==> config.mk <==
export PLATFORM = asap7
export DESIGN_NAME = iram_arbiter
export DESIGN_NICKNAME = d
export VERILOG_FILES = /design/src/rtl/iram_arbiter.sv
export SDC_FILE = /design/constraint.sdc
export NUM_CORES = 1
export LEC_CHECK = 0
export BUFFER_PORTS_ARGS = -buffer_cell BUFx4_ASAP7_75t_R
export CORE_MARGIN = 1
export CORE_UTILIZATION = 43
export CORNER = WC
export DETAILED_ROUTE_END_ITERATION = 16
export MAX_ROUTING_LAYER = M5
export PLACE_DENSITY_LB_ADDON = 0.1
export SKIP_LAST_GASP = 1
export SYNTH_ARGS = -nofsm -noshare
export SYNTH_HDL_FRONTEND = slang
export SYNTH_SLANG_ARGS = --single-unit
==> constraint.sdc <==
# times in ps, capacitances in fF
create_clock -name clk -period 340 [get_ports clk]
set_input_delay 68 -clock clk [delete_from_list [all_inputs] [get_ports clk]]
set_output_delay 68 -clock clk [all_outputs]
set_load 0.5 [all_outputs]
==> src/rtl/iram_arbiter.sv <==
// Round-robin arbiter sharing the single-port 128x8 internal data RAM between the
// execute unit (port 0) and the stack/interrupt unit (port 1).
module iram_arbiter #(
  parameter int ADDR_W = 7,
  parameter int DATA_W = 8
) (
  input  logic              clk,
  input  logic              rst_n,
  input  logic              m0_req,
  input  logic              m0_we,
  input  logic              m0_lock,
  input  logic [ADDR_W-1:0] m0_addr,
  input  logic [DATA_W-1:0] m0_wdata,
  output logic              m0_gnt,
  output logic              m0_rvalid,
  output logic [DATA_W-1:0] m0_rdata,
  input  logic              m1_req,
  input  logic              m1_we,
  input  logic              m1_lock,
  input  logic [ADDR_W-1:0] m1_addr,
  input  logic [DATA_W-1:0] m1_wdata,
  output logic              m1_gnt,
  output logic              m1_rvalid,
  output logic [DATA_W-1:0] m1_rdata,
  output logic              ram_en,
  output logic              read_en,
  output logic              write_en,
  output logic [ADDR_W-1:0] ram_addr,
  output logic [DATA_W-1:0] ram_wdata,
  input  logic [DATA_W-1:0] ram_rdata
);

  logic              pref1_q, pref1_d;
  logic              locked_q, locked_d;
  logic              owner_q, owner_d;
  logic              ram_en_q, ram_en_d;
  logic              read_en_q, read_en_d;
  logic              write_en_q, write_en_d;
  logic              iss_port_q, iss_port_d;
  logic [ADDR_W-1:0] ram_addr_q, ram_addr_d;
  logic [DATA_W-1:0] ram_wdata_q, ram_wdata_d;
  logic              m0_rvalid_q, m0_rvalid_d;
  logic              m1_rvalid_q, m1_rvalid_d;
  logic [DATA_W-1:0] m0_rdata_q, m0_rdata_d;
  logic [DATA_W-1:0] m1_rdata_q, m1_rdata_d;

  // A held lock shuts out the other port even while the owner is idle.
  always_comb begin
    m0_gnt = 1'b0;
    m1_gnt = 1'b0;
    if (rst_n) begin
      if (locked_q) begin
        m0_gnt = !owner_q && m0_req;
        m1_gnt = owner_q && m1_req;
      end else if (m0_req && m1_req) begin
        m0_gnt = !pref1_q;
        m1_gnt = pref1_q;
      end else begin
        m0_gnt = m0_req;
        m1_gnt = m1_req;
      end
    end
  end

  always_comb begin
    pref1_d     = pref1_q;
    locked_d    = locked_q;
    owner_d     = owner_q;
    ram_en_d    = 1'b0;
    read_en_d   = 1'b0;
    write_en_d  = 1'b0;
    iss_port_d  = 1'b0;
    ram_addr_d  = '0;
    ram_wdata_d = '0;
    if (m0_gnt) begin
      pref1_d     = 1'b1;
      locked_d    = m0_lock;
      owner_d     = 1'b0;
      ram_en_d    = 1'b1;
      read_en_d   = !m0_we;
      write_en_d  = m0_we;
      ram_addr_d  = m0_addr;
      ram_wdata_d = m0_we ? m0_wdata : '0;
    end else if (m1_gnt) begin
      pref1_d     = 1'b0;
      locked_d    = m1_lock;
      owner_d     = 1'b1;
      ram_en_d    = 1'b1;
      read_en_d   = !m1_we;
      write_en_d  = m1_we;
      iss_port_d  = 1'b1;
      ram_addr_d  = m1_addr;
      ram_wdata_d = m1_we ? m1_wdata : '0;
    end
    // Read data is captured at the end of the issue cycle and then held per port.
    m0_rvalid_d = read_en_q && !iss_port_q;
    m1_rvalid_d = read_en_q && iss_port_q;
    m0_rdata_d  = m0_rvalid_d ? ram_rdata : m0_rdata_q;
    m1_rdata_d  = m1_rvalid_d ? ram_rdata : m1_rdata_q;
  end

  always_ff @(posedge clk) begin
    if (!rst_n) begin
      pref1_q     <= 1'b0;
      locked_q    <= 1'b0;
      owner_q     <= 1'b0;
      ram_en_q    <= 1'b0;
      read_en_q   <= 1'b0;
      write_en_q  <= 1'b0;
      iss_port_q  <= 1'b0;
      ram_addr_q  <= '0;
      ram_wdata_q <= '0;
      m0_rvalid_q <= 1'b0;
      m1_rvalid_q <= 1'b0;
      m0_rdata_q  <= '0;
      m1_rdata_q  <= '0;
    end else begin
      pref1_q     <= pref1_d;
      locked_q    <= locked_d;
      owner_q     <= owner_d;
      ram_en_q    <= ram_en_d;
      read_en_q   <= read_en_d;
      write_en_q  <= write_en_d;
      iss_port_q  <= iss_port_d;
      ram_addr_q  <= ram_addr_d;
      ram_wdata_q <= ram_wdata_d;
      m0_rvalid_q <= m0_rvalid_d;
      m1_rvalid_q <= m1_rvalid_d;
      m0_rdata_q  <= m0_rdata_d;
      m1_rdata_q  <= m1_rdata_d;
    end
  end

  assign ram_en    = ram_en_q;
  assign read_en   = read_en_q;
  assign write_en  = write_en_q;
  assign ram_addr  = ram_addr_q;
  assign ram_wdata = ram_wdata_q;
  assign m0_rvalid = m0_rvalid_q;
  assign m1_rvalid = m1_rvalid_q;
  assign m0_rdata  = m0_rdata_q;
  assign m1_rdata  = m1_rdata_q;

endmodule

# --- Yosys cells after proc, flatten, opt, wreduce, memory -nomap -nowiden ---
# Cells that the tools add are included.
word_totals:
  n_memories: 0
  mem_bits_rw: 0
  out_inout_bits: 38
  ff_bits: 40
  latchBits: 0
  word_cells: 48
  romBits: 0
  in_bits: 46
op_classes:
  order_cmp: 0
  bitwise: 1
  div_mod_pow: 0
  n_mux: 22
  n_addsub: 0
  n_shift: 0
  reduce_logical: 12
  n_eq_ne: 0
  multipliers: 0
op_table:
  columns: ["operator", "n"]
  rows:
  - ["$mux 8", 4]
  - ["$mux 1", 16]
  - ["$mux 7", 2]
  - ["$logic_and 1x1->1", 5]
  - ["$logic_not 1->1", 5]
  - ["$reduce_bool 2->1", 1]
  - ["$reduce_or 2->1", 1]
  - ["$not 1->1", 1]

# --- Depth between registers and ports, before layout ---
# Gate-level depths: netlist (run 1).
logic_depth:
  ltp_word: 6
  depth_mapped: 6
  depth_no_buf: 4

# --- Least setup slack after synthesis (run 1) ---
# No wires, ideal clock.
synth_timing:
  kind: "register to register"
  start: "register owner_q"
  end: "register locked_q"
  n_path_buf: 1
  period_less_slack_ps: 334.2
  path_slack_ps: 5.8
  arrival_time_ps: 326.3
  t_required_ps: 332.1
  setup_time_ps: 7.9
  path_stages_with_launch: 6
  cell_sequence: "DFFHQNx1 -> OA211x2 -> OA31x2 -> AO221x1 -> OA211x2 -> BUFx6f"
synth_via:
  elab_chain_len: 5
  elab_cells_between_ends: 9
  cone_classes: "mux: 5; reduce/logical: 4"
synth_lines:
  columns: ["item", "line_no", "rtl"]
  rows:
  - ["start: declaration", "35", "logic owner_q, owner_d;"]
  - ["start signal: assignment", "120", "owner_q <= owner_d;"]
  - ["$logic_not 1->1", "53", "m0_gnt = !owner_q && m0_req;"]
  - ["$logic_and 1x1->1", "53", null]
  - ["$mux 1", "52", "if (locked_q) begin"]
  - ["$mux 1", "51", "if (rst_n) begin"]
  - ["$mux 1 or $reduce_bool 2->1 (tied branches)", null, null]
  - ["end signal: assignment", "119", "locked_q <= locked_d;"]
  - ["end: declaration", "34", "logic locked_q, locked_d;"]
# Parallel ways exist; a longest one is shown, timed or not.
# A chain may end at the register's enable or synchronous reset.

# --- Worst setup path in the final report (run 1) ---
layout_timing:
  start: "register pref1_q"
  end: "output m1_gnt"
layout_via:
  elab_chain_len: 3
layout_lines:
  columns: ["item", "line_no", "rtl"]
  rows:
  - ["start: declaration", "33", "logic pref1_q, pref1_d;"]
  - ["start signal: assignment", "118", "pref1_q <= pref1_d;"]
  - ["$mux 1", "55", "end else if (m0_req && m1_req) begin"]
  - ["$mux 1", "52", null]
  - ["$mux 1", "51", null]
  - ["end: declaration", "22", "output logic m1_gnt,"]
# Every way passes these cells.

==> results of run 1 <==
==> through the flow <==
step | power [mW] | std cells | worst slack [ps]
2_1_floorplan | 0.1500 | 186 | 5.758
3_3_place_gp | 0.1701 | 296 | 12.06
3_5_place_dp | 0.1701 | 296 | 10.13
4_1_cts | 0.2239 | 308 | -38.97
5_1_grt | 0.2299 | 310 | -55.39
6_report | 0.2228 | 310 | -39.06
==> sequential cells by signal, summed over array words and instances, names as in the netlist <==
register / flops
read_en: 1
iss_port_q: 1
owner_q: 1
write_en: 1
ram_wdata: 8
pref1_q: 1
m1_rdata: 8
ram_en: 1
m0_rvalid: 1
m1_rvalid: 1
m0_rdata: 8
ram_addr: 7
locked_q: 1
==> layer usage <==
| metal | up-vias | GRT usage |
|---|---|---|
| M6 | 0 | - |
| M1 | 724 | - |
| M5 | 0 | 0.04236 |
| M7 | - | - |
| M4 | 58 | 0.03260 |
| M2 | 835 | 0.1164 |
| M3 | 104 | 0.1280 |
==> kinds of logic (layout without fill, tap and decap cells) <==
group | Yosys count | in the layout | synth area share
compound gates | 48 | 48 | 0.2412
simple gates | 19 | 19 | 0.07015
buf+inv | 79 | 149 | 0.1963
flops | 40 | 40 | 0.4923
==> cells in the final DEF, fill, tap and decap left out <==
master | netlist | layout
INVx2 | 0 | 1
BUFx4 | 0 | 82
OA211x2 | 19 | 19
INVx1 | 43 | 42
BUFx3 | 2 | 1
OR2x2 | 3 | 3
NAND2x1 | 3 | 3
AO221x1 | 1 | 1
AO22x1 | 7 | 7
BUFx6f | 1 | 2
AND2x2 | 2 | 2
DFFHQNx1 | 40 | 40
BUFx4f | 1 | 2
OA31x2 | 1 | 1
OAI22x1 | 1 | 1
AOI211x1 | 2 | 2
AO32x1 | 8 | 8
OR3x1 | 9 | 9
INVx3 | 0 | 1
AND3x1 | 2 | 2
AO21x1 | 9 | 9
BUFx2 | 32 | 18
==> worst max-delay path: stages, from the launching register on <==
cell      delay, ps
DFFHQNx1        101
AND3x1           54
AOI211x1         26
BUFx4            50
==> power breakdown <==
| part | leakage, nW | switching, mW | internal, mW | total [mW] |
|---|---|---|---|---|
| clock network | 9.55 | 0.0349 | 0.0211 | 0.0561 |
| logic | 351 | 0.0155 | 0.0300 | 0.0459 |
| registers | 107 | 0.00226 | 0.118 | 0.121 |
| total | 467 | 0.0527 | 0.170 | 0.223 |
==> synthesized netlist by cell type <==
| library cell | number | area share |
|---|---|---|
| AND2x2 | 2 | 0.0074 |
| AND3x1 | 2 | 0.0074 |
| AO21x1 | 9 | 0.033 |
| AO221x1 | 1 | 0.0062 |
| AO22x1 | 7 | 0.039 |
| AO32x1 | 8 | 0.039 |
| AOI211x1 | 2 | 0.015 |
| BUFx2 | 32 | 0.098 |
| BUFx3 | 2 | 0.0074 |
| BUFx4f | 1 | 0.0049 |
| BUFx6f | 1 | 0.0062 |
| DFFHQNx1 | 40 | 0.49 |
| INVx1 | 43 | 0.079 |
| NAND2x1 | 3 | 0.011 |
| OA211x2 | 19 | 0.094 |
| OA31x2 | 1 | 0.0092 |
| OAI22x1 | 1 | 0.0062 |
| OR2x2 | 3 | 0.011 |
| OR3x1 | 9 | 0.033 |
==> repair_timing <==
| item | 4_1_cts | 5_1_grt |
|---|---|---|
| pin swaps | 2 | 0 |
| setup buffers | 3 | 2 |
| resized for setup | 3 | 1 |
| hold buffers | 1 | 0 |
| setup endpoints to repair | 3 | 22 |
| hold endpoints to repair | 1 | 0 |
==> cell type report <==
cell class | instances | area [um^2] | share of cell area
Sequential cell | 40 | 11.66 | 0.3548
Timing Repair Buffer | 98 | 9.696 | 0.2949
Multi-Input combinational cell | 67 | 7.377 | 0.2244
Inverter | 43 | 1.895 | 0.05765
Tap cell | 54 | 1.575 | 0.04789
Clock buffer | 7 | 0.5978 | 0.01818
Clock inverter | 1 | 0.07290 | 0.002217
==> final timing paths <==
| path | from | to | slack (ps) | cells past startpoint |
|---|---|---|---|---|
| max | pref1_q | m1_gnt | -39 | 3 |
| min | m1_we | read_en | 12 | 2 |
| max reg2reg | locked_q | ram_wdata[4] | -8 | 5 |
| min reg2reg | m1_rdata[3] | m1_rdata[3] | 113 | 2 |
==> results.sh, run 1 <==
export IMPL_ys_types=19
export IMPL_hp_class="input port to flop"
export IMPL_worstSetupStartpointType="flop"
export IMPL_postPlaceCellArea_um2=31.70
export IMPL_core_um2=53.54
export IMPL_wl_m4_um=35
export IMPL_netlist_area_um2=23.69
export IMPL_die_area_um2=88.77
export IMPL_maxCapViolCount=0
export IMPL_top_layer_used="M5"
export IMPL_grt_usage=0.08451
export IMPL_root_buffer="BUFx2"
export IMPL_end_kind="primary output"
export IMPL_drt_total_wl_um=456
export IMPL_gp_congestion=0.5466
export IMPL_layout_nets=301
export IMPL_min_period_ps=379.1
export IMPL_fin_ws_ps=-39.06
export IMPL_grt_pass1_wl_um=725
export IMPL_layout_drive_gt1_share=0.5156
export IMPL_avgSynthCellArea_um2=0.1274
export IMPL_cts_num_sinks=40
export IMPL_fin_skew_ps=7.488
export IMPL_cts_clk_slew_worst_paths_ps=56
export IMPL_grt_ovfl_total=0
export IMPL_drc_errors=0
export IMPL_crit_arrival_ps=311
export IMPL_die_height_um=9.422
export IMPL_routed_via_count=1721
export IMPL_ios=84
export IMPL_worstSetupPathType="flop to primary output"
export IMPL_wl_m2_um=161
export IMPL_yosysSeqAreaShare=0.4923
export IMPL_area_growth_pct=38.77
export IMPL_clkLatencyLatePin_ps=79
export IMPL_grt_pass1_vias=1695
export IMPL_yosysWarnings=1
export IMPL_violations="negative setup slack"
export IMPL_synthesis_nets=232
export IMPL_drt_pass1_iter_count=2
export IMPL_wire_per_inst_um=1.471
export IMPL_grt_max_degree=22
export IMPL_cellLeakagePower_nw=467.4
export IMPL_h_tree_depth=2
export IMPL_antenna_cells=0
export IMPL_critical_path_max_fanout=3
export IMPL_synth_seq_cells=40
export IMPL_fin_area_um2=32.88
export IMPL_cts_made_buffers=5
export IMPL_status="finished with violations"
export IMPL_timing_slew_headroom=0.6974
export IMPL_nFillCells=302
export IMPL_syn_inst=186
export IMPL_vias_per_cell=5.552
export IMPL_setup_viol=10
export IMPL_worst_slew_pin_transition_ps=96.84
export IMPL_rsz0062_at_grt="true"
export IMPL_initial_core_util=0.4425
export IMPL_final_util=0.6141
export IMPL_power_density_nw_per_um2=6776
export IMPL_whs_ps=11.85
export IMPL_max_clock_path_buffers=2
export IMPL_rows=27
export IMPL_ir_drop_uv=1719
export IMPL_dr_first_iter_drc_count=7
export IMPL_final_max_slew_viol_count=0
export IMPL_cp_required_ps=272
export IMPL_io_buffers=83
export IMPL_die_w_um=9.422
export IMPL_hold_viol=0
export IMPL_wl_m3_um=209
export IMPL_fmax_mhz=2638
export IMPL_fin_setup_tns_ps=-133.5
export IMPL_dpl_hpwl_um=364
export IMPL_period_share=1.115
export IMPL_postRouteAntennaNets=0
export IMPL_cts_tree="built"
No activity file was read; power rests on OpenSTA's default activity.
==> inputs of run 2 (changes only) <==
PLACE_DENSITY = 0.77   (was not set)
PLACE_DENSITY_LB_ADDON = not set   (was 0.1)
==> run 2 against run 1 <==
- the run still ends with negative setup slack unresolved
- sequential power barely moved
- hold slack got worse by 2.2 ps
- sequential cell count did not move
- clock-buffer cell count fell by 2
- critical path depth did not move
- sequential share of layout area barely moved
==> results.sh, run 2 (synthesized netlist as in run 1, its figures left out) <==
export IMPL_status="finished with violations"
export IMPL_violations="negative setup slack"
export IMPL_rsz0062_at_grt="true"
export IMPL_min_period_ps=383.1
export IMPL_die_height_um=9.422
export IMPL_vias_per_cell=5.726
export IMPL_drt_pass1_iter_count=3
export IMPL_ir_drop_uv=1714
export IMPL_drc_errors=0
export IMPL_area_growth_pct=38.59
export IMPL_timing_slew_headroom=0.7172
export IMPL_cellLeakagePower_nw=471.2
export IMPL_period_share=1.127
export IMPL_final_cell_mix="BUFx4, INVx1, DFFHQNx1, OA211x2, BUFx2"
export IMPL_reg2reg_to="locked_q"
export IMPL_worstHoldPathCells=2
export IMPL_fin_skew_ps=6.573
export IMPL_grt_usage=0.08664
export IMPL_gp_congestion=0.5153
export IMPL_end_kind="primary output"
export IMPL_grt_pass1_vias=1687
export IMPL_crit_arrival_ps=315
export IMPL_power_density_nw_per_um2=6434
export IMPL_rows=27
export IMPL_postPlaceCellArea_um2=31.74
export IMPL_root_buffer="BUFx2"
export IMPL_antenna_cells=0
export IMPL_worstSetupPathType="flop to primary output"
export IMPL_holdPathEnd="read_en"
export IMPL_initial_core_util=0.4425
export IMPL_fin_area_um2=32.83
export IMPL_final_util=0.6133
export IMPL_clkLatencyLatePin_ps=76
export IMPL_cp_required_ps=272
export IMPL_max_clock_path_buffers=2
export IMPL_final_max_slew_viol_count=0
export IMPL_routed_via_count=1758
export IMPL_io_buffers=83
export IMPL_core_um2=53.54
export IMPL_critical_path_max_fanout=3
export IMPL_wire_per_inst_um=1.583
export IMPL_setup_viol=15
export IMPL_dr_first_iter_drc_count=17
export IMPL_dpl_hpwl_um=386.8
export IMPL_grt_ovfl_total=0
export IMPL_hold_viol=0
export IMPL_layout_drive_gt1_share=0.5138
export IMPL_reg2reg_depth=6
export IMPL_fmax_mhz=2610
export IMPL_fin_ws_ps=-43.12
export IMPL_layout_nets=301
export IMPL_h_tree_depth=2
export IMPL_ios=84
export IMPL_die_area_um2=88.77
export IMPL_r2r_slack_ps=-28
export IMPL_cts_made_buffers=5
export IMPL_cts_hold_buf=0
export IMPL_die_w_um=9.422
export IMPL_cts_num_sinks=40
export IMPL_grt_max_degree=22
export IMPL_worstSetupStartpointType="flop"
export IMPL_maxCapViolCount=0
export IMPL_grt_pass1_wl_um=729
export IMPL_r2r_start="locked_q"
export IMPL_cts_tree="built"
export IMPL_worst_slew_pin_transition_ps=90.48
export IMPL_drt_total_wl_um=486
export IMPL_final_common_cell="BUFx4"
export IMPL_hp_class="input port to flop"
export IMPL_cts_clk_slew_worst_paths_ps=51
export IMPL_postRouteAntennaNets=0
export IMPL_holdCritStartpoint="m0_we"
run 2: layer usage:
layer | vias up | share of wire | wire length, um | GRT usage
M5 | 0 | 0.15 | 72 | 0.06524
M4 | 73 | 0.074 | 36 | 0.02655
M3 | 120 | 0.43 | 210 | 0.1191
M2 | 844 | 0.34 | 166 | 0.1211
M1 | 721 | - | - | -
M7 | - | 0 | 0 | -
M6 | 0 | 0 | 0 | -
run 2: through the flow:
stage / std cells / TNS (ps) / setup slack (ps) / hold slack [ps] / power [mW]
final: 307 / -253.9 / -43.12 / 9.684 / 0.2112
after global routing: 307 / -375.9 / -53.91 / 3.167 / 0.2168
after CTS: 305 / -225.4 / -42.34 / 3.224 / 0.2108
after detailed placement: 297 / 0 / 5.433 / 96.15 / 0.1705
after global placement: 297 / 0 / 8.069 / 96.83 / 0.1700
after floorplan: 186 / 0 / 5.758 / 61.22 / 0.1500
run 2: how the worst max path moves through the flow:
| stage | from | to | slack, ps | cells after the start |
|---|---|---|---|---|
| 2_1_floorplan | owner_q | locked_q | 6 | 5 |
| 3_3_place_gp | rst_n | m0_gnt | 8 | 4 |
| 3_5_place_dp | rst_n | m0_gnt | 5 | 4 |
| 4_1_cts | locked_q | m1_gnt | -42 | 3 |
| 5_1_grt | locked_q | m0_gnt | -54 | 3 |
| 6_report | locked_q | m0_gnt | -43 | 3 |
run 2: area by class of cell:
cell class / count / area (um^2)
well taps: 54 / 1.575
inverters: 43 / 1.910
flip-flops and latches: 40 / 11.66
clock buffers: 5 / 0.3645
multi-input cells: 68 / 7.582
fillers: 293 / 20.70
repair buffers: 97 / 9.739
run 2: report_power, final:
part           internal, mW  switching [mW]
registers             0.118         0.00231
clock network        0.0119          0.0314
logic                0.0306          0.0161
run 2: worst max-delay path, cell delays in order (launching register included):
cell and delay (ps):
DFFHQNx1 104, OA211x2 57, OA31x2 48, BUFx6f 28
run 2: repair_timing:
item / 4_1_cts / 5_1_grt
cloned: 0 / 1
setup buffers: 3 / 1
pin swaps: 2 / 2
endpoints found under the setup margin: 3 / 21
resized for setup: 3 / 10
==> inputs of run 3 (changes only) <==
CORE_ASPECT_RATIO = 0.5   (was not set)
CORE_MARGIN = not set   (was 1)
==> run 3 against run 2 <==
- the run still ends with negative setup slack unresolved
- first-iteration DRC count grew to 2.9 times the previous value
- die area grew 2.0%
- clock skew grew 0.82 ps
- sequential share of layout area grew 0.27 points
- cell count shrank 4.2%
- sequential power is essentially flat
- via count shrank 0.97%
- maximum frequency grew 0.96%
- final area shrank 0.76%
- critical path depth is the same
- combinational power is essentially flat
- highest routed layer unchanged
==> results.sh, run 3 (synthesized netlist as in run 1, its figures left out) <==
export IMPL_grt_ovfl_total=0
export IMPL_place_inst=280
export IMPL_min_period_ps=379.5
export IMPL_timing_slew_headroom=0.7185
export IMPL_rsz0062_at_grt="true"
export IMPL_ios=84
export IMPL_fin_setup_tns_ps=-221.5
export IMPL_hp_class="input port to flop"
export IMPL_final_util=0.6095
export IMPL_wl_m4_um=52
export IMPL_vias_per_cell=5.922
export IMPL_drt_pass1_iter_count=2
export IMPL_final_cell_mix="BUFx4, INVx1, DFFHQNx1, OA211x2, BUFx2"
export IMPL_die_height_um=7.249
export IMPL_root_buffer="BUFx2"
export IMPL_setup_viol=20
export IMPL_max_clock_path_buffers=2
export IMPL_wl_m2_um=160
export IMPL_cts_num_sinks=40
export IMPL_grt_pass1_vias=1822
export IMPL_postRouteAntennaNets=0
export IMPL_status="finished with violations"
export IMPL_drc_errors=0
export IMPL_stdcell_count=294
export IMPL_cellLeakagePower_nw=472.8
export IMPL_grtUsagem2=0.1219
export IMPL_layout_nets=302
export IMPL_end_kind="primary output"
export IMPL_worstSetupPathType="flop to primary output"
export IMPL_worst_slew_pin_transition_ps=90.09
export IMPL_worstSetupStartpointType="flop"
export IMPL_critical_path_max_fanout=3
export IMPL_period_share=1.116
export IMPL_wire_per_inst_um=1.626
export IMPL_dpl_hpwl_um=384.9
export IMPL_drt_total_wl_um=478
export IMPL_layout_drive_gt1_share=0.5195
export IMPL_die_w_um=12.50
export IMPL_grt_max_degree=19
export IMPL_nFillCells=272
export IMPL_gp_congestion=0.5496
export IMPL_fin_skew_ps=7.392
export IMPL_cts_clk_slew_worst_paths_ps=52
export IMPL_cts_tree="built"
export IMPL_antenna_cells=0
export IMPL_busiest_layer="M3"
export IMPL_ir_drop_uv=2811
export IMPL_crit_arrival_ps=311
export IMPL_cts_made_buffers=5
export IMPL_core_um2=53.46
export IMPL_total_power_uw=224.3
export IMPL_io_buffers=83
export IMPL_violations="negative setup slack"
export IMPL_wl_m3_um=219
export IMPL_clkLatencyLatePin_ps=78
export IMPL_grt_pass1_wl_um=774
export IMPL_fin_ws_ps=-39.48
export IMPL_grt_usage=0.08965
export IMPL_fmax_mhz=2635
export IMPL_use_m3=0.1348
export IMPL_maxCapViolCount=0
export IMPL_hold_viol=0
export IMPL_dr_first_iter_drc_count=49
export IMPL_routed_via_count=1741
export IMPL_initial_core_util=0.4431
export IMPL_rows=19
export IMPL_place_ws_ps=5.954
export IMPL_final_max_slew_viol_count=0
export IMPL_h_tree_depth=2
export IMPL_use_m4=0.03903
export IMPL_power_density_nw_per_um2=6884
export IMPL_final_common_cell="BUFx4"
export IMPL_area_growth_pct=37.54
export IMPL_cp_required_ps=272
export IMPL_die_area_um2=90.59
run 3: power breakdown:
group | switching [mW] | internal, mW | total, mW
sequential | 0.00244 | 0.118 | 0.121
clock | 0.0330 | 0.0237 | 0.0566
combinational | 0.0160 | 0.0304 | 0.0468
total | 0.0514 | 0.172 | 0.224
run 3: final timing paths:
path | from | to | slack (ps) | cells past startpoint
setup reg to reg | locked_q | locked_q | -26 | 6
hold reg to reg | read_en | m0_rvalid | 109 | 2
hold / removal | m1_we | read_en | 15 | 2
setup / recovery | locked_q | m0_gnt | -39 | 3
run 3: stage by stage:
stage	cell area, um^2	hold WS (ps)
after global routing	32.59	10.14
after detailed placement	31.16	96.59
after floorplan	23.69	61.22
final	32.59	15.20
after global placement	31.16	96.69
after CTS	32.22	2.726
run 3: critical path, stage by stage, from the launching register on:
cell and delay [ps]:
DFFHQNx1 101, OA211x2 56, OA31x2 49, BUFx6f 28
run 3: layout make-up:
class | count | area [um^2] | share of cell area
clock buffers | 7 | 0.6415 | 0.01969
inverters | 43 | 1.925 | 0.05906
multi-input cells | 67 | 7.436 | 0.2282
flip-flops and latches | 40 | 11.66 | 0.3579
well taps | 38 | 1.108 | 0.03400
repair buffers | 99 | 9.812 | 0.3011
run 3: what timing repair did:
| action | CTS | global route |
|---|---|---|
| endpoints found under the hold margin | 0 | 1 |
| setup buffers | 5 | 1 |
| hold buffers | 0 | 1 |
| resized for setup | 3 | 9 |
| pin swaps | 2 | 0 |
| endpoints found under the setup margin | 3 | 21 |
run 3: per-layer routing:
| layer | up-vias | share of wire |
|---|---|---|
| M7 | - | 0 |
| M5 | 0 | 0.096 |
| M3 | 125 | 0.46 |
| M2 | 833 | 0.33 |
| M1 | 724 | - |
| M6 | 0 | 0 |
| M4 | 59 | 0.11 |
